`src/rtl/fact8_twiddle_conj_pipe_if.sv`:
```
// Handshake bundle for the factor-8 trivial-twiddle stage.
// slave = the stage itself, master = the upstream/downstream side.
interface fact8_twiddle_conj_pipe_if #(
    parameter int DATA  = 10,
    parameter int ARRAY = 16
);
    logic                  in_valid;
    logic                  in_ready;
    logic                  in_sof;
    logic                  in_inv;
    logic [DATA*ARRAY-1:0] re;
    logic [DATA*ARRAY-1:0] im;
    logic                  out_valid;
    logic                  out_ready;
    logic                  out_sof;
    logic                  out_eof;
    logic [DATA*ARRAY-1:0] re_m;
    logic [DATA*ARRAY-1:0] im_m;
    logic                  frm_err;

    modport slave (
        input  in_valid, in_sof, in_inv, re, im, out_ready,
        output in_ready, out_valid, out_sof, out_eof,
        output re_m, im_m, frm_err
    );

    modport master (
        output in_valid, in_sof, in_inv, re, im, out_ready,
        input  in_ready, out_valid, out_sof, out_eof,
        input  re_m, im_m, frm_err
    );
endinterface

```
`src/rtl/fact8_twiddle_conj_pipe.sv`:
```
// Registered factor-8 trivial twiddle (x-j forward, x+j inverse) with framing.
// FACT8_TWF_SATURATE_EN: negating the most negative sample saturates.
module fact8_twiddle_conj_pipe #(
    parameter int DATA  = 10,
    parameter int ARRAY = 16,
    parameter int BEATS = 4
) (
    input logic                       clk,
    input logic                       rstn,
    fact8_twiddle_conj_pipe_if.slave  bus
);
    localparam int W  = DATA * ARRAY;
    localparam int CW = (BEATS > 1) ? $clog2(BEATS) : 1;
    localparam logic [CW-1:0] LAST = CW'(BEATS - 1);

    localparam logic [0:0] IDLE = 1'b0;
    localparam logic [0:0] RUN  = 1'b1;

    logic [0:0]    state_q, state_d;
    logic [CW-1:0] cnt_q, cnt_d;
    logic          dir_q, dir_d;
    logic          out_valid_q, out_valid_d;
    logic          out_sof_q, out_sof_d;
    logic          out_eof_q, out_eof_d;
    logic          frm_err_q, frm_err_d;
    logic [W-1:0]  re_m_q, re_m_d;
    logic [W-1:0]  im_m_q, im_m_d;

    logic         in_fire;
    logic         out_fire;
    logic         is_run;
    logic         is_last;
    logic         dir_eff;
    logic [W-1:0] rot_re;
    logic [W-1:0] rot_im;

    function automatic logic [DATA-1:0] neg(input logic [DATA-1:0] x);
`ifdef FACT8_TWF_SATURATE_EN
        if (x == {1'b1, {(DATA-1){1'b0}}})
            neg = {1'b0, {(DATA-1){1'b1}}};
        else
            neg = -x;
`else
        neg = -x;
`endif
    endfunction

    assign bus.in_ready  = !out_valid_q || bus.out_ready;
    assign bus.out_valid = out_valid_q;
    assign bus.out_sof   = out_sof_q;
    assign bus.out_eof   = out_eof_q;
    assign bus.re_m      = re_m_q;
    assign bus.im_m      = im_m_q;
    assign bus.frm_err   = frm_err_q;

    assign in_fire  = bus.in_valid && bus.in_ready;
    assign out_fire = out_valid_q && bus.out_ready;
    assign is_run   = (state_q == RUN);
    assign is_last  = (cnt_q == LAST);

    // A sof beat always uses its own in_inv; stray beats in IDLE run forward.
    assign dir_eff = bus.in_sof ? bus.in_inv : (is_run && dir_q);

    always_comb begin
        rot_re = bus.re;
        rot_im = bus.im;
        for (int j = 0; j < ARRAY; j++) begin
            if ((j % 8) >= 6) begin
                if (dir_eff) begin
                    rot_re[j*DATA +: DATA] = neg(bus.im[j*DATA +: DATA]);
                    rot_im[j*DATA +: DATA] = bus.re[j*DATA +: DATA];
                end else begin
                    rot_re[j*DATA +: DATA] = bus.im[j*DATA +: DATA];
                    rot_im[j*DATA +: DATA] = neg(bus.re[j*DATA +: DATA]);
                end
            end
        end
    end

    always_comb begin
        state_d     = state_q;
        cnt_d       = cnt_q;
        dir_d       = dir_q;
        frm_err_d   = frm_err_q;
        out_valid_d = out_valid_q;
        out_sof_d   = out_sof_q;
        out_eof_d   = out_eof_q;
        re_m_d      = re_m_q;
        im_m_d      = im_m_q;
        if (in_fire) begin
            out_valid_d = 1'b1;
            out_sof_d   = 1'b0;
            out_eof_d   = 1'b0;
            re_m_d      = rot_re;
            im_m_d      = rot_im;
            unique case (1'b1)
                bus.in_sof: begin
                    if (is_run)
                        frm_err_d = 1'b1;
                    dir_d     = bus.in_inv;
                    out_sof_d = 1'b1;
                    cnt_d     = CW'(1);
                    state_d   = RUN;
                end
                !bus.in_sof && !is_run: begin
                    frm_err_d = 1'b1;
                end
                !bus.in_sof && is_run && is_last: begin
                    out_eof_d = 1'b1;
                    cnt_d     = '0;
                    state_d   = IDLE;
                end
                !bus.in_sof && is_run && !is_last: begin
                    cnt_d = cnt_q + CW'(1);
                end
            endcase
        end else if (out_fire) begin
            out_valid_d = 1'b0;
            out_sof_d   = 1'b0;
            out_eof_d   = 1'b0;
        end
    end

    always_ff @(posedge clk or negedge rstn) begin
        if (!rstn) begin
            state_q     <= IDLE;
            cnt_q       <= '0;
            dir_q       <= 1'b0;
            frm_err_q   <= 1'b0;
            out_valid_q <= 1'b0;
            out_sof_q   <= 1'b0;
            out_eof_q   <= 1'b0;
            re_m_q      <= '0;
            im_m_q      <= '0;
        end else begin
            state_q     <= state_d;
            cnt_q       <= cnt_d;
            dir_q       <= dir_d;
            frm_err_q   <= frm_err_d;
            out_valid_q <= out_valid_d;
            out_sof_q   <= out_sof_d;
            out_eof_q   <= out_eof_d;
            re_m_q      <= re_m_d;
            im_m_q      <= im_m_d;
        end
    end
endmodule

```
`src/flat_wrapper.sv`:
```
// flat-port wrapper written by rule: the top's interface ports become plain ports
module fact8_twiddle_conj_pipe_flat 
#(
    parameter int DATA  = 10,
    parameter int ARRAY = 16,
    parameter int BEATS = 4
)
  (clk, rstn, bus_in_valid, bus_in_sof, bus_in_inv, bus_re, bus_im, bus_out_ready, bus_in_ready, bus_out_valid, bus_out_sof, bus_out_eof, bus_re_m, bus_im_m, bus_frm_err);
  fact8_twiddle_conj_pipe_if #(.DATA(DATA), .ARRAY(ARRAY)) bus_i ();
  input logic clk;
  input logic rstn;
  input wire logic [$bits(bus_i.in_valid)-1:0] bus_in_valid;
  input wire logic [$bits(bus_i.in_sof)-1:0] bus_in_sof;
  input wire logic [$bits(bus_i.in_inv)-1:0] bus_in_inv;
  input wire logic [$bits(bus_i.re)-1:0] bus_re;
  input wire logic [$bits(bus_i.im)-1:0] bus_im;
  input wire logic [$bits(bus_i.out_ready)-1:0] bus_out_ready;
  output wire logic [$bits(bus_i.in_ready)-1:0] bus_in_ready;
  output wire logic [$bits(bus_i.out_valid)-1:0] bus_out_valid;
  output wire logic [$bits(bus_i.out_sof)-1:0] bus_out_sof;
  output wire logic [$bits(bus_i.out_eof)-1:0] bus_out_eof;
  output wire logic [$bits(bus_i.re_m)-1:0] bus_re_m;
  output wire logic [$bits(bus_i.im_m)-1:0] bus_im_m;
  output wire logic [$bits(bus_i.frm_err)-1:0] bus_frm_err;
  assign bus_i.in_valid = bus_in_valid;
  assign bus_i.in_sof = bus_in_sof;
  assign bus_i.in_inv = bus_in_inv;
  assign bus_i.re = bus_re;
  assign bus_i.im = bus_im;
  assign bus_i.out_ready = bus_out_ready;
  assign bus_in_ready = bus_i.in_ready;
  assign bus_out_valid = bus_i.out_valid;
  assign bus_out_sof = bus_i.out_sof;
  assign bus_out_eof = bus_i.out_eof;
  assign bus_re_m = bus_i.re_m;
  assign bus_im_m = bus_i.im_m;
  assign bus_frm_err = bus_i.frm_err;
  fact8_twiddle_conj_pipe #(.DATA(DATA), .ARRAY(ARRAY), .BEATS(BEATS)) u_core (.clk(clk), .rstn(rstn), .bus(bus_i));
endmodule
```
`config.mk`:
```
export PLATFORM = ihp-sg13g2
export DESIGN_NAME = fact8_twiddle_conj_pipe_flat
export DESIGN_NICKNAME = d
export VERILOG_FILES = /design/src/rtl/fact8_twiddle_conj_pipe_if.sv /design/src/rtl/fact8_twiddle_conj_pipe.sv /design/src/flat_wrapper.sv
export SDC_FILE = /design/constraint.sdc
export NUM_CORES = 1
export LEC_CHECK = 0
export BUFFER_PORTS_ARGS = -buffer_cell sg13g2_buf_4
export CAP_MARGIN = 30
export CORE_ASPECT_RATIO = 1.2
export CORE_UTILIZATION = 41
export DETAILED_ROUTE_END_ITERATION = 12
export PLACE_DENSITY = 0.73
export SYNTH_ARGS = -nofsm -noshare
export SYNTH_HDL_FRONTEND = slang
export SYNTH_SLANG_ARGS = --single-unit
export TNS_END_PERCENT = 1
```
`constraint.sdc`:
```
create_clock -name clk -period 2.2 [get_ports clk]
set_clock_uncertainty 0.05 [all_clocks]
set_input_delay 0.22 -clock clk [delete_from_list [all_inputs] [get_ports clk]]
set_output_delay 0.22 -clock clk [all_outputs]
set_load 0.02 [all_outputs]
```
---- Word level (Yosys, flattened, before mapping) ----
Cells that the tools add are included.
storage, ports and cells
  register bits after elaboration ......... 328
  bits of input ports ..................... 326
cells by class
  $add $sub $neg .......................... 9
  equality and inequality tests ........... 2
  multiplexer cells ....................... 19
  reductions and logical operators ........ 20
operators by type and width
  kind                   count
  $mux W10               8
  $neg A10 Y10           8
  $mux W1                8
  $logic_and A1 B1 Y1    7
  $pmux W2 S3            1
  $reduce_and A2 Y1      3
  $reduce_bool A2 Y1     3
  $logic_not A1 Y1       4
  $pmux W1 S2            2
  $reduce_and A3 Y1      1
  $reduce_bool A3 Y1     1
  $add A2 B1 Y2 const B  1
  $eq A2 B2 Y1 const B   1
  $ne A2 B1 Y1 const B   1
  $logic_or A1 B1 Y1     1

---- Longest topological paths before layout ----
Gate-level depths: netlist of the first run.
  word-level depth ........................ 5
  mapped depth ............................ 8
  depth with buffers taken out ............ 4

---- Worst setup path before layout of the first run ----
OpenSTA, ideal clock, no wires.
  path kind ............................... reg-to-reg
  from .................................... register u_core.out_valid_q (netlist: u_core.bus.out_valid)
  to ...................................... register u_core.im_m_q[150] (netlist: u_core.bus.im_m[150])
  data arrival time ....................... 979 ps
  setup slack ............................. 1048 ps
  stages on the path, launching flop included .. 8
  path buffers ............................ 4
  period minus slack after synthesis ...... 1152 ps
  cells stage by stage .................... dfrbpq_1 > nor2b_1 > buf_2 > nand2b_1 > buf_2 > buf_8 > buf_4 > mux2_2
between the ends
  word-level cells in the longest chain between the ends .. 3
ends and longest elaborated chain
  item                      line                            RTL
  start: declaration        fact8_twiddle_conj_pipe.sv:22   logic out_valid_q, out_valid_d;
  start signal: assignment  fact8_twiddle_conj_pipe.sv:140  out_valid_q <= out_valid_d;
  $logic_not A1 Y1          fact8_twiddle_conj_pipe.sv:48   assign bus.in_ready = !out_valid_q || bus.out_ready;
  $logic_or A1 B1 Y1        fact8_twiddle_conj_pipe.sv:48
  $logic_and A1 B1 Y1       fact8_twiddle_conj_pipe.sv:56   assign in_fire = bus.in_valid && bus.in_ready;
  end signal: assignment    fact8_twiddle_conj_pipe.sv:144  im_m_q <= im_m_d;
  end: declaration          fact8_twiddle_conj_pipe.sv:27   logic [W-1:0] im_m_q, im_m_d;
Every way passes these cells.
A chain may end at the register's enable or synchronous reset.

---- Final worst setup path of the first run ----
  from .................................... register u_core.out_valid_q (netlist: u_core.bus.out_valid)
  to ...................................... register u_core.im_m_q[155] (netlist: u_core.bus.im_m[155])
The elaborated chain is that of the path after synthesis.

==> results.toml, run 1 <==
[run_status]
outcome = "completed"

[clock_tree]
clockBufferDepth = 3
insertion_delay_ps = 320
cts_sinks = 328
cts-resized-gates = 0
cts_tree = "done"
cts-buffers-inserted = 50
clk_pin_slew_worst_paths_ps = 30
htreeDepth = 3
root_buffer = "buf_8"

[timing]
rsz0062_at_grt = "false"
drv_fanout = 0
finalMaxSlewViolations = 0
max-slew-margin-rel = 0.8434
fin_ws_ps = 650.8
post-route-period-util = 0.7042
tns_ps = 0
worstMarginPinSlew_ps = 392.6
setup_viol = 0
layout_min_cycle_time_ps = 1549
finalHoldViolations = 0
fmax_ghz = 0.6455

[yosys]
yosysMostFrequentCell = "dfrbpq_1"
synth_xor_area_frac = 0.03656
syn_nets = 1387
synth-seq-area-share = 0.6227
synth_warnings = 1
netlist_instances = 1061
yosysTopAreaCellShare = 0.6227
synth_compound_area_frac = 0.05059
ys_seq_elements = 328
synth_simple_gate_area_frac = 0.07340
ys_types = 33
synth_area_um2 = 25810
synth_commonest_cells = "dfrbpq_1, mux2_1, nand2_1, o21ai_1, xnor2_1"
synth_comb_area_leader = "multiplexers"
synth_flop_cell = "dfrbpq_1"
synth_top_area_cell = "dfrbpq_1"
syn_area_per_cell_um2 = 24.32
synthMuxAreaShare = 0.1723
synth_area_leaders = "dfrbpq_1, mux2_1, xnor2_1, o21ai_1, nand2_1"

[grt]
grt_pass1_vias = 11810
antenna_found_initial = 0
grt_max_degree = 9
grt_pass1_wl_mm = 100.9
grt_use_total = 0.1103
globalRoute.totalOverflow = 0

[setup_path]
critical_path_class = "register to register"
critPathLaunchType = "register"
timing.rr.end = "u_core.bus.im_m[155]"
worstSetupEndpointType = "register"
critPathRequiredTime_ps = 2340
reg2regPathDepth = 8
r2r-start = "u_core.bus.out_valid"
path_max_fanout = 8
crit_arrival_ps = 1690
rrSetupSlack_ps = 650

[floorplanning]
io_pins = 651
die_area_um2 = 81800
start_util = 0.4150
fp-row-count = 72
n_tap_cell = 0
die-width_um = 264.0
die_y_um = 309.8
core-area_um2 = 62180

[cells_and_area]
fin_cells = 1901
drive_above_1_share = 0.3840
nFillCells = 2828
final_core_util = 0.6200
antenna_cells = 0
nets = 2222
syn_to_final_growth_pct = 49.41

[detailed_routing]
vias = 11220
totalWireLength_mm = 72.83
drtIter0Drc = 660
drtPass1Iterations = 4
routed_via_density = 5.901
wl_per_cell_um = 38.31
drc = 0
final_antenna_net_count = 0

[placed_design]
dp_cells = 1798
io_buffers = 650
dp_hpwl_mm = 60.61
place_ws_ps = 568.4
gp_congestion = 0.6191

[worst_hold_path]
holdCritPathClass = "primary input to register"
hold_depth = 2
min_to = "u_core.cnt_q[1]"
worstHoldStart = "bus_in_sof"

[power_and_ir_drop]
pwr_density_cell_nw_per_um2 = 476.2
p_total_uw = 18360
ir_drop_mv = 9.576
power_leakage_uw = 1.892

[job]
cap_violations = 0
-- cell usage in the layout (no fill, tap or decap), types with 10 or more instances in the layout --
cell / n
xnor2_1: 53
buf_1: 145
nand2_1: 79
dlygate4sd3_1: 46
a221oi_1: 16
o21ai_1: 73
buf_16: 48
nand3_1: 19
dfrbpq_1: 328
nor3_1: 25
buf_4: 653
nor2_1: 10
a22oi_1: 25
or4_1: 12
a21oi_1: 14
inv_1: 28
xor2_1: 12
mux2_1: 244
-- power breakdown --
part	internal [uW]	switching (uW)	total, uW
combinational	1870	1660	3530
clock	3450	1780	5230
sequential	9190	411	9600
-- logic make-up after synthesis --
kind of cell              after synthesis
AOI/OAI and AO/OA                     129
muxes                                 245
DFF                                   328
buffers and inverters                  97
xor gates and xnor gates               65
and+or+nand+nor                       197
-- worst max-delay path by stage --
stage	start	end	slack [ps]	cells past startpoint
final	u_core.bus.out_valid	u_core.bus.im_m[155]	650	8
after global routing	u_core.bus.out_valid	u_core.bus.im_m[157]	490	8
after detailed placement	bus_in_valid	u_core.bus.im_m[41]	570	7
after global placement	bus_in_valid	u_core.bus.im_m[30]	620	7
after CTS	u_core.bus.out_valid	u_core.bus.im_m[155]	650	8
after floorplan	u_core.bus.out_valid	u_core.bus.im_m[150]	1050	7
-- area by class of cell --
type	count	area, um2	share of cell area
clock buffer	57	2390	0.06198
inverter	28	152.4	0.003953
multi-input combinational	636	8591	0.2228
timing repair buffer	852	11350	0.2945
sequential	328	16070	0.4168
-- routing by layer --
metal / up-vias / global-route usage / wire length [um] / share of wire
Metal2: 5360 / 0.2501 / 36240 / 0.50
Metal3: 147 / 0.1917 / 35120 / 0.48
Metal5: - / 0 / 7 / 0.000096
Metal4: 2 / 0.003766 / 1454 / 0.020
Metal1: 5708 / - / - / -
-- timing repair --
action	4_1_cts	5_1_grt
hold buffers	0	46
setup buffers	0	0
endpoints found under the hold margin	0	46
-- worst max-delay path, stage by stage (launching register included) --
cell and delay [ps]:
dfrbpq_1 210, nor2b_1 180, buf_1 160, nand2b_1 170, buf_2 170, buf_1 160
buf_1 180, nand2_1 90, o21ai_1 50
-- sequential cells by signal, indices dropped and copies added (netlist names) --
signal,count
u_core.cnt_q,2
u_core.bus.out_valid,1
u_core.dir_q,1
u_core.bus.frm_err,1
u_core.bus.out_sof,1
u_core.bus.im_m,160
u_core.bus.out_eof,1
u_core.bus.re_m,160
u_core.is_run,1
-- per-stage QoR --
stage	hold slack (ps)	cell area, um2
2_1_floorplan	242.2	25810
3_3_place_gp	225.4	35420
3_5_place_dp	230.0	35420
4_1_cts	2.834	37800
5_1_grt	0.05099	38560
6_report	39.13	38560
(Power assumes the default switching activity.)
==> run 2, diff against run 1 <==
--- a/config.mk
+++ b/config.mk
@@ -5,12 +5,13 @@
 export SDC_FILE = /design/constraint.sdc
 export NUM_CORES = 1
 export LEC_CHECK = 0
+export ABC_AREA = 1
 export BUFFER_PORTS_ARGS = -buffer_cell sg13g2_buf_4
 export CAP_MARGIN = 30
 export CORE_ASPECT_RATIO = 1.2
 export CORE_UTILIZATION = 41
 export DETAILED_ROUTE_END_ITERATION = 12
-export PLACE_DENSITY = 0.73
+export PLACE_DENSITY = 0.74
 export SYNTH_ARGS = -nofsm -noshare
 export SYNTH_HDL_FRONTEND = slang
 export SYNTH_SLANG_ARGS = --single-unit
==> constraint.sdc (replaced) <==
create_clock -name clk -period 1.5 [get_ports clk]
set_clock_uncertainty 0.05 [all_clocks]
set_input_delay 0.15 -clock clk [delete_from_list [all_inputs] [get_ports clk]]
set_output_delay 0.15 -clock clk [all_outputs]
set_load 0.02 [all_outputs]
==> run 2 against run 1 <==
  * Power is 51% higher
  * Routed wire length rose by 12%
  * Sequential power rose by 47%
  * Sequential cell count unchanged
  * Core utilization grew 8.5 points
  * Highest routed layer unchanged
  * Critical endpoint is now u_core.bus.re_m[69]
  * Worst setup slack worse by 590 ps
  * Via count increased by 13%
  * Clock power rose by 48%
  * Worst hold slack got worse by 12 ps
  * Non-clock buffer count increased by 249
  * Synthesized area fell by 2.6%
==> results.toml, run 2 <==
[setup_path]
critical_path_class = "primary input to register"
worstSetupEndpointType = "register"
path_max_fanout = 4
timing.rr.end = "u_core.bus.re_m[93]"
critPathRequiredTime_ps = 1660
critPathLaunchType = "primary input"
rrSetupSlack_ps = 110
r2r-start = "u_core.bus.out_valid"
crit_arrival_ps = 1600
reg2regPathDepth = 7

[floorplanning]
io_pins = 651
die-width_um = 261.0
die_y_um = 306.2
core-area_um2 = 60550
n_tap_cell = 0
fp-row-count = 71
die_area_um2 = 79910
start_util = 0.4150

[detailed_routing]
totalWireLength_mm = 81.83
drtPass1Iterations = 4
routed_via_density = 5.809
wl_per_cell_um = 37.43
drtIter0Drc = 715
vias = 12700
drc = 0
final_antenna_net_count = 0

[cells_and_area]
area.sequential_um2 = 16070
layout_commonest_cell = "buf_4"
syn_to_final_growth_pct = 69.88
nets = 2507
multiInputGateArea_um2 = 8098
antenna_cells = 0
nFillCells = 2239
layout_common_cells = "buf_4, dfrbpq_1, dlygate4sd3_1"
drive_above_1_share = 0.3669

[clock_tree]
root_buffer = "buf_8"
insertion_delay_ps = 320
cts-buffers-inserted = 50
clk_pin_slew_worst_paths_ps = 30
cts_sinks = 328
clockBufferDepth = 3
htreeDepth = 3
cts_tree = "done"

[yosys]
yosysMostFrequentCell = "dfrbpq_1"
yosysTopAreaCellShare = 0.6395
syn_nets = 1408
synth_commonest_cells = "dfrbpq_1, mux2_1, nand2_1, nor2_1, inv_1"
synth-seq-area-share = 0.6395
synth_top_area_cell = "dfrbpq_1"
netlist_instances = 1082
ys_types = 26
ys_seq_elements = 328
syn_area_per_cell_um2 = 23.22
synth_warnings = 1
synth_area_um2 = 25130
synth_area_leaders = "dfrbpq_1, mux2_1, nand2_1, a21oi_1, nor2_1"
synth_flop_cell = "dfrbpq_1"

[timing]
rsz0062_at_grt = "true"
drv_fanout = 0
max-slew-margin-rel = 0.8885
finalHoldViolations = 0
fmax_ghz = 0.6962
setup_viol = 0
hold_ws_ps = 27.36
post-route-period-util = 0.9576
fin_ws_ps = 63.54
worstMarginPinSlew_ps = 279.6
finalMaxSlewViolations = 0
layout_min_cycle_time_ps = 1436

[grt]
grt_use_total = 0.1299
use_metal2 = 0.3444
metal4_usage = 0.005475
use_metal3 = 0.1872
grt_pass1_wl_mm = 116.1
antenna_found_initial = 0
busiest_layer = "Metal2"
grt_max_degree = 9
globalRoute.totalOverflow = 0
grt_pass1_vias = 13330

[placed_design]
dp_hpwl_mm = 58.19
gp_congestion = 0.6007
io_buffers = 650
place_ws_ps = -55.09

[worst_hold_path]
hold_depth = 3
holdCritPathClass = "primary input to register"
min_to = "u_core.bus.out_valid"
worstHoldStart = "bus_out_ready"

[run_status]
outcome = "completed"

[power_and_ir_drop]
p_switching_uw = 5982
combinationalPowerShare = 0.213
p_sw_frac = 0.2157
pwr_density_cell_nw_per_um2 = 649.7
ir_drop_mv = 7.904
power_frac_clock = 0.279
p_int_uw = 21750
p_seq_frac = 0.509
power_leakage_uw = 1.665

[job]
cap_violations = 0
## run 2: power by group through the flow
stage | logic (uW) | registers (uW) | clock network, uW
detailed placement | 5270 | 14100 | 0
finish | 5890 | 14100 | 7730
floorplan | 1480 | 14800 | 0
CTS | 5790 | 14100 | 7670
global placement | 5200 | 14100 | 0
global route | 6220 | 14200 | 8040
## run 2: worst max path at each step
stage | start | cells past startpoint | end | slack [ps]
after detailed placement | bus_out_ready | 8 | u_core.bus.re_m[114] | -60
after CTS | u_core.bus.out_valid | 7 | u_core.bus.re_m[132] | 5
after global placement | bus_in_sof | 9 | u_core.bus.re_m[65] | 180
final | bus_im[60] | 9 | u_core.bus.re_m[69] | 60
after floorplan | u_core.bus.out_valid | 6 | u_core.bus.im_m[46] | 290
after global routing | bus_re[70] | 10 | u_core.bus.im_m[79] | -60
## run 2: layer usage
layer   wire, um  vias up
Metal5         9        -
Metal4      2480        3
Metal3     33630      295
Metal2     45710     6256
Metal1         -     6144
## run 2: layout make-up
cell class                 instances  area share
clock buffer                      57     0.05598
inverter                          69    0.009011
multi-input combinational        631      0.1897
sequential                       328      0.3764
timing repair buffer            1101      0.3689
## run 2: metrics by stage
stage | instances | area (um2) | TNS, ps | util | power [uW]
5_1_grt | 2186 | 42690 | -99.15 | 0.7050 | 28470
3_3_place_gp | 1840 | 35570 | 0 | 0.5876 | 19290
2_1_floorplan | 1082 | 25130 | 0 | - | 16260
3_5_place_dp | 1842 | 35590 | -769.8 | 0.5878 | 19390
6_report | 2186 | 42690 | 0 | 0.7050 | 27730
4_1_cts | 2183 | 42620 | 0 | 0.7039 | 27510
## run 2: logic make-up after synthesis
logic type | Yosys count | share of synthesized area
DFF | 328 | 0.6395
muxes | 249 | 0.1798
and+or+nand+nor | 240 | 0.08037
xor gates and xnor gates | 48 | 0.02773
buffers and inverters | 123 | 0.03827
AOI/OAI and AO/OA | 94 | 0.03436
## run 2: worst max-delay path: stages
cell           delay [ps]
dlygate4sd3_1         370
buf_4                  90
nor2_2                110
nand4_1               280
nor3_2                230
nand3_1               160
nand3_1                70
nand3_1               100
nand2_2                40
## run 2: what timing repair did
| action | CTS | global route |
|---|---|---|
| endpoints found under the setup margin | 16 | 32 |
| gates resized for setup | 2 | 5 |
| endpoints found under the hold margin | 284 | 3 |
| setup buffers | 0 | 0 |
| hold buffers | 284 | 3 |
==> run 3, diff against run 2 <==
--- a/config.mk
+++ b/config.mk
@@ -11,7 +11,7 @@
 export CORE_ASPECT_RATIO = 1.2
 export CORE_UTILIZATION = 41
 export DETAILED_ROUTE_END_ITERATION = 12
-export PLACE_DENSITY = 0.74
+export PLACE_DENSITY = 0.71
 export SYNTH_ARGS = -nofsm -noshare
 export SYNTH_HDL_FRONTEND = slang
 export SYNTH_SLANG_ARGS = --single-unit
==> run 3 against run 2 <==
  * Non-clock buffer count is 1 lower
  * Routed wire length shrank 3.7%
  * Power is 0.43% lower
  * Final cell count is essentially flat
  * Combinational power fell by 1%
==> results.toml, run 3 (synthesized netlist as in run 2, its figures left out) <==
[power_and_ir_drop]
ir_drop_mv = 18.47
pwr_density_cell_nw_per_um2 = 648.5
power_leakage_uw = 1.655

[cells_and_area]
drive_above_1_share = 0.3620
layout_common_cells = "buf_4, dfrbpq_1, dlygate4sd3_1"
fin_cells = 2185
layout_commonest_cell = "buf_4"
nFillCells = 2322
syn_to_final_growth_pct = 69.46
antenna_cells = 0
nets = 2506

[clock_tree]
insertion_delay_ps = 320
htreeDepth = 3
cts-buffers-inserted = 50
clk_pin_slew_worst_paths_ps = 30
root_buffer = "buf_8"
cts_tree = "done"
cts_sinks = 328
clockBufferDepth = 3

[setup_path]
path_max_fanout = 4
critPathLaunchType = "primary input"
critical_path_class = "primary input to register"
r2r-start = "u_core.bus.out_valid"
worstSetupEndpointType = "register"
crit_arrival_ps = 1590
critPathRequiredTime_ps = 1650
critPathLaunch = "bus_im[70]"

[detailed_routing]
drt-metal2-wl_mm = 43.04
totalWireLength_mm = 78.76
drtPass1Iterations = 4
wl_per_cell_um = 36.05
vias = 12340
wl_metal3_mm = 34.02
routed_via_density = 5.648
drtIter0Drc = 637
metal4WireLength_mm = 1.707
drc = 0
final_antenna_net_count = 0

[worst_hold_path]
worstHoldStart = "bus_re[141]"
holdCritPathClass = "primary input to register"

[placed_design]
gp_congestion = 0.5941
dp_hpwl_mm = 56.83
io_buffers = 650
dp_cells = 1837

[timing]
fmax_ghz = 0.6974
rsz0062_at_grt = "false"
drv_fanout = 0
tns_ps = 0
finalHoldViolations = 0
post-route-period-util = 0.9560
max-slew-margin-rel = 0.8944
setup_viol = 0
worstMarginPinSlew_ps = 264.7
finalMaxSlewViolations = 0
layout_min_cycle_time_ps = 1434

[run_status]
outcome = "completed"

[floorplanning]
core-area_um2 = 60550
fp-row-count = 71
die_area_um2 = 79910
io_pins = 651
die_y_um = 306.2
start_util = 0.4150
die-width_um = 261.0
n_tap_cell = 0

[grt]
grt_pass1_vias = 13170
antenna_found_initial = 0
globalRoute.totalOverflow = 0
grt_max_degree = 9
grt_pass1_wl_mm = 112.4
grt_use_total = 0.1255

[job]
cap_violations = 0
[run 3: cell types whose count changed in the layout (fill, tap and decap cells not counted), sizes merged]
cell         change
buf              -5
dlygate4sd3      +4
[run 3: path summary, 6_finish.rpt]
path	to	slack, ps	cells after the start
hold reg to reg	u_core.bus.re_m[159]	250	2
min in group asynchronous	u_core.bus.im_m[144]	150	2
setup / recovery	u_core.bus.re_m[79]	70	9
max in group asynchronous	u_core.bus.re_m[87]	750	5
hold / removal	u_core.bus.im_m[141]	30	3
setup reg to reg	u_core.bus.im_m[96]	170	6
[run 3: layer usage]
layer / up-vias / share of wire / global-route usage
Metal5: - / 0 / 0
Metal3: 198 / 0.43 / 0.1922
Metal4: 0 / 0.022 / 0.002982
Metal2: 5998 / 0.55 / 0.3207
Metal1: 6144 / - / -
[run 3: cell type report]
type,instances,area [um2],share of cell area
timing repair buffer,1100,15640,0.3673
multi-input combinational,631,8098,0.1902
sequential,328,16070,0.3773
clock buffer,57,2390,0.05612
inverter,69,384.7,0.009033
[run 3: what timing repair did]
| action | 4_1_cts | 5_1_grt |
|---|---|---|
| setup buffers | 0 | 0 |
| endpoints found under the setup margin | 0 | 7 |
| hold buffers | 291 | 0 |
| endpoints found under the hold margin | 291 | 0 |
| gates resized for setup | 0 | 1 |
[run 3: report_power, final]
group	total (uW)	internal, uW	switching, uW
sequential	14100	13500	608
clock	7710	5060	2650
combinational	5820	3170	2640
[run 3: metrics by stage]
stage                     hold WS (ps)  instance area [um2]  power, uW    util  setup WS, ps
final                            28.61                42580      27610  0.7033         66.01
after global routing             7.013                42580      28380  0.7033         12.59
after CTS                       0.6654                42580      27480  0.7033         117.4
after detailed placement         239.0                35440      19310  0.5853         101.7
after global placement           227.8                35430      19230  0.5852         148.5
after floorplan                  197.0                25130      16260       -         292.8
[run 3: critical path, stage by stage]
cell	delay (ps)
dlygate4sd3_1	370
buf_4	90
nor2_2	90
nand4_1	250
nor3_2	250
nand3_1	150
nand3_1	70
nand3_1	110
nand2_2	40
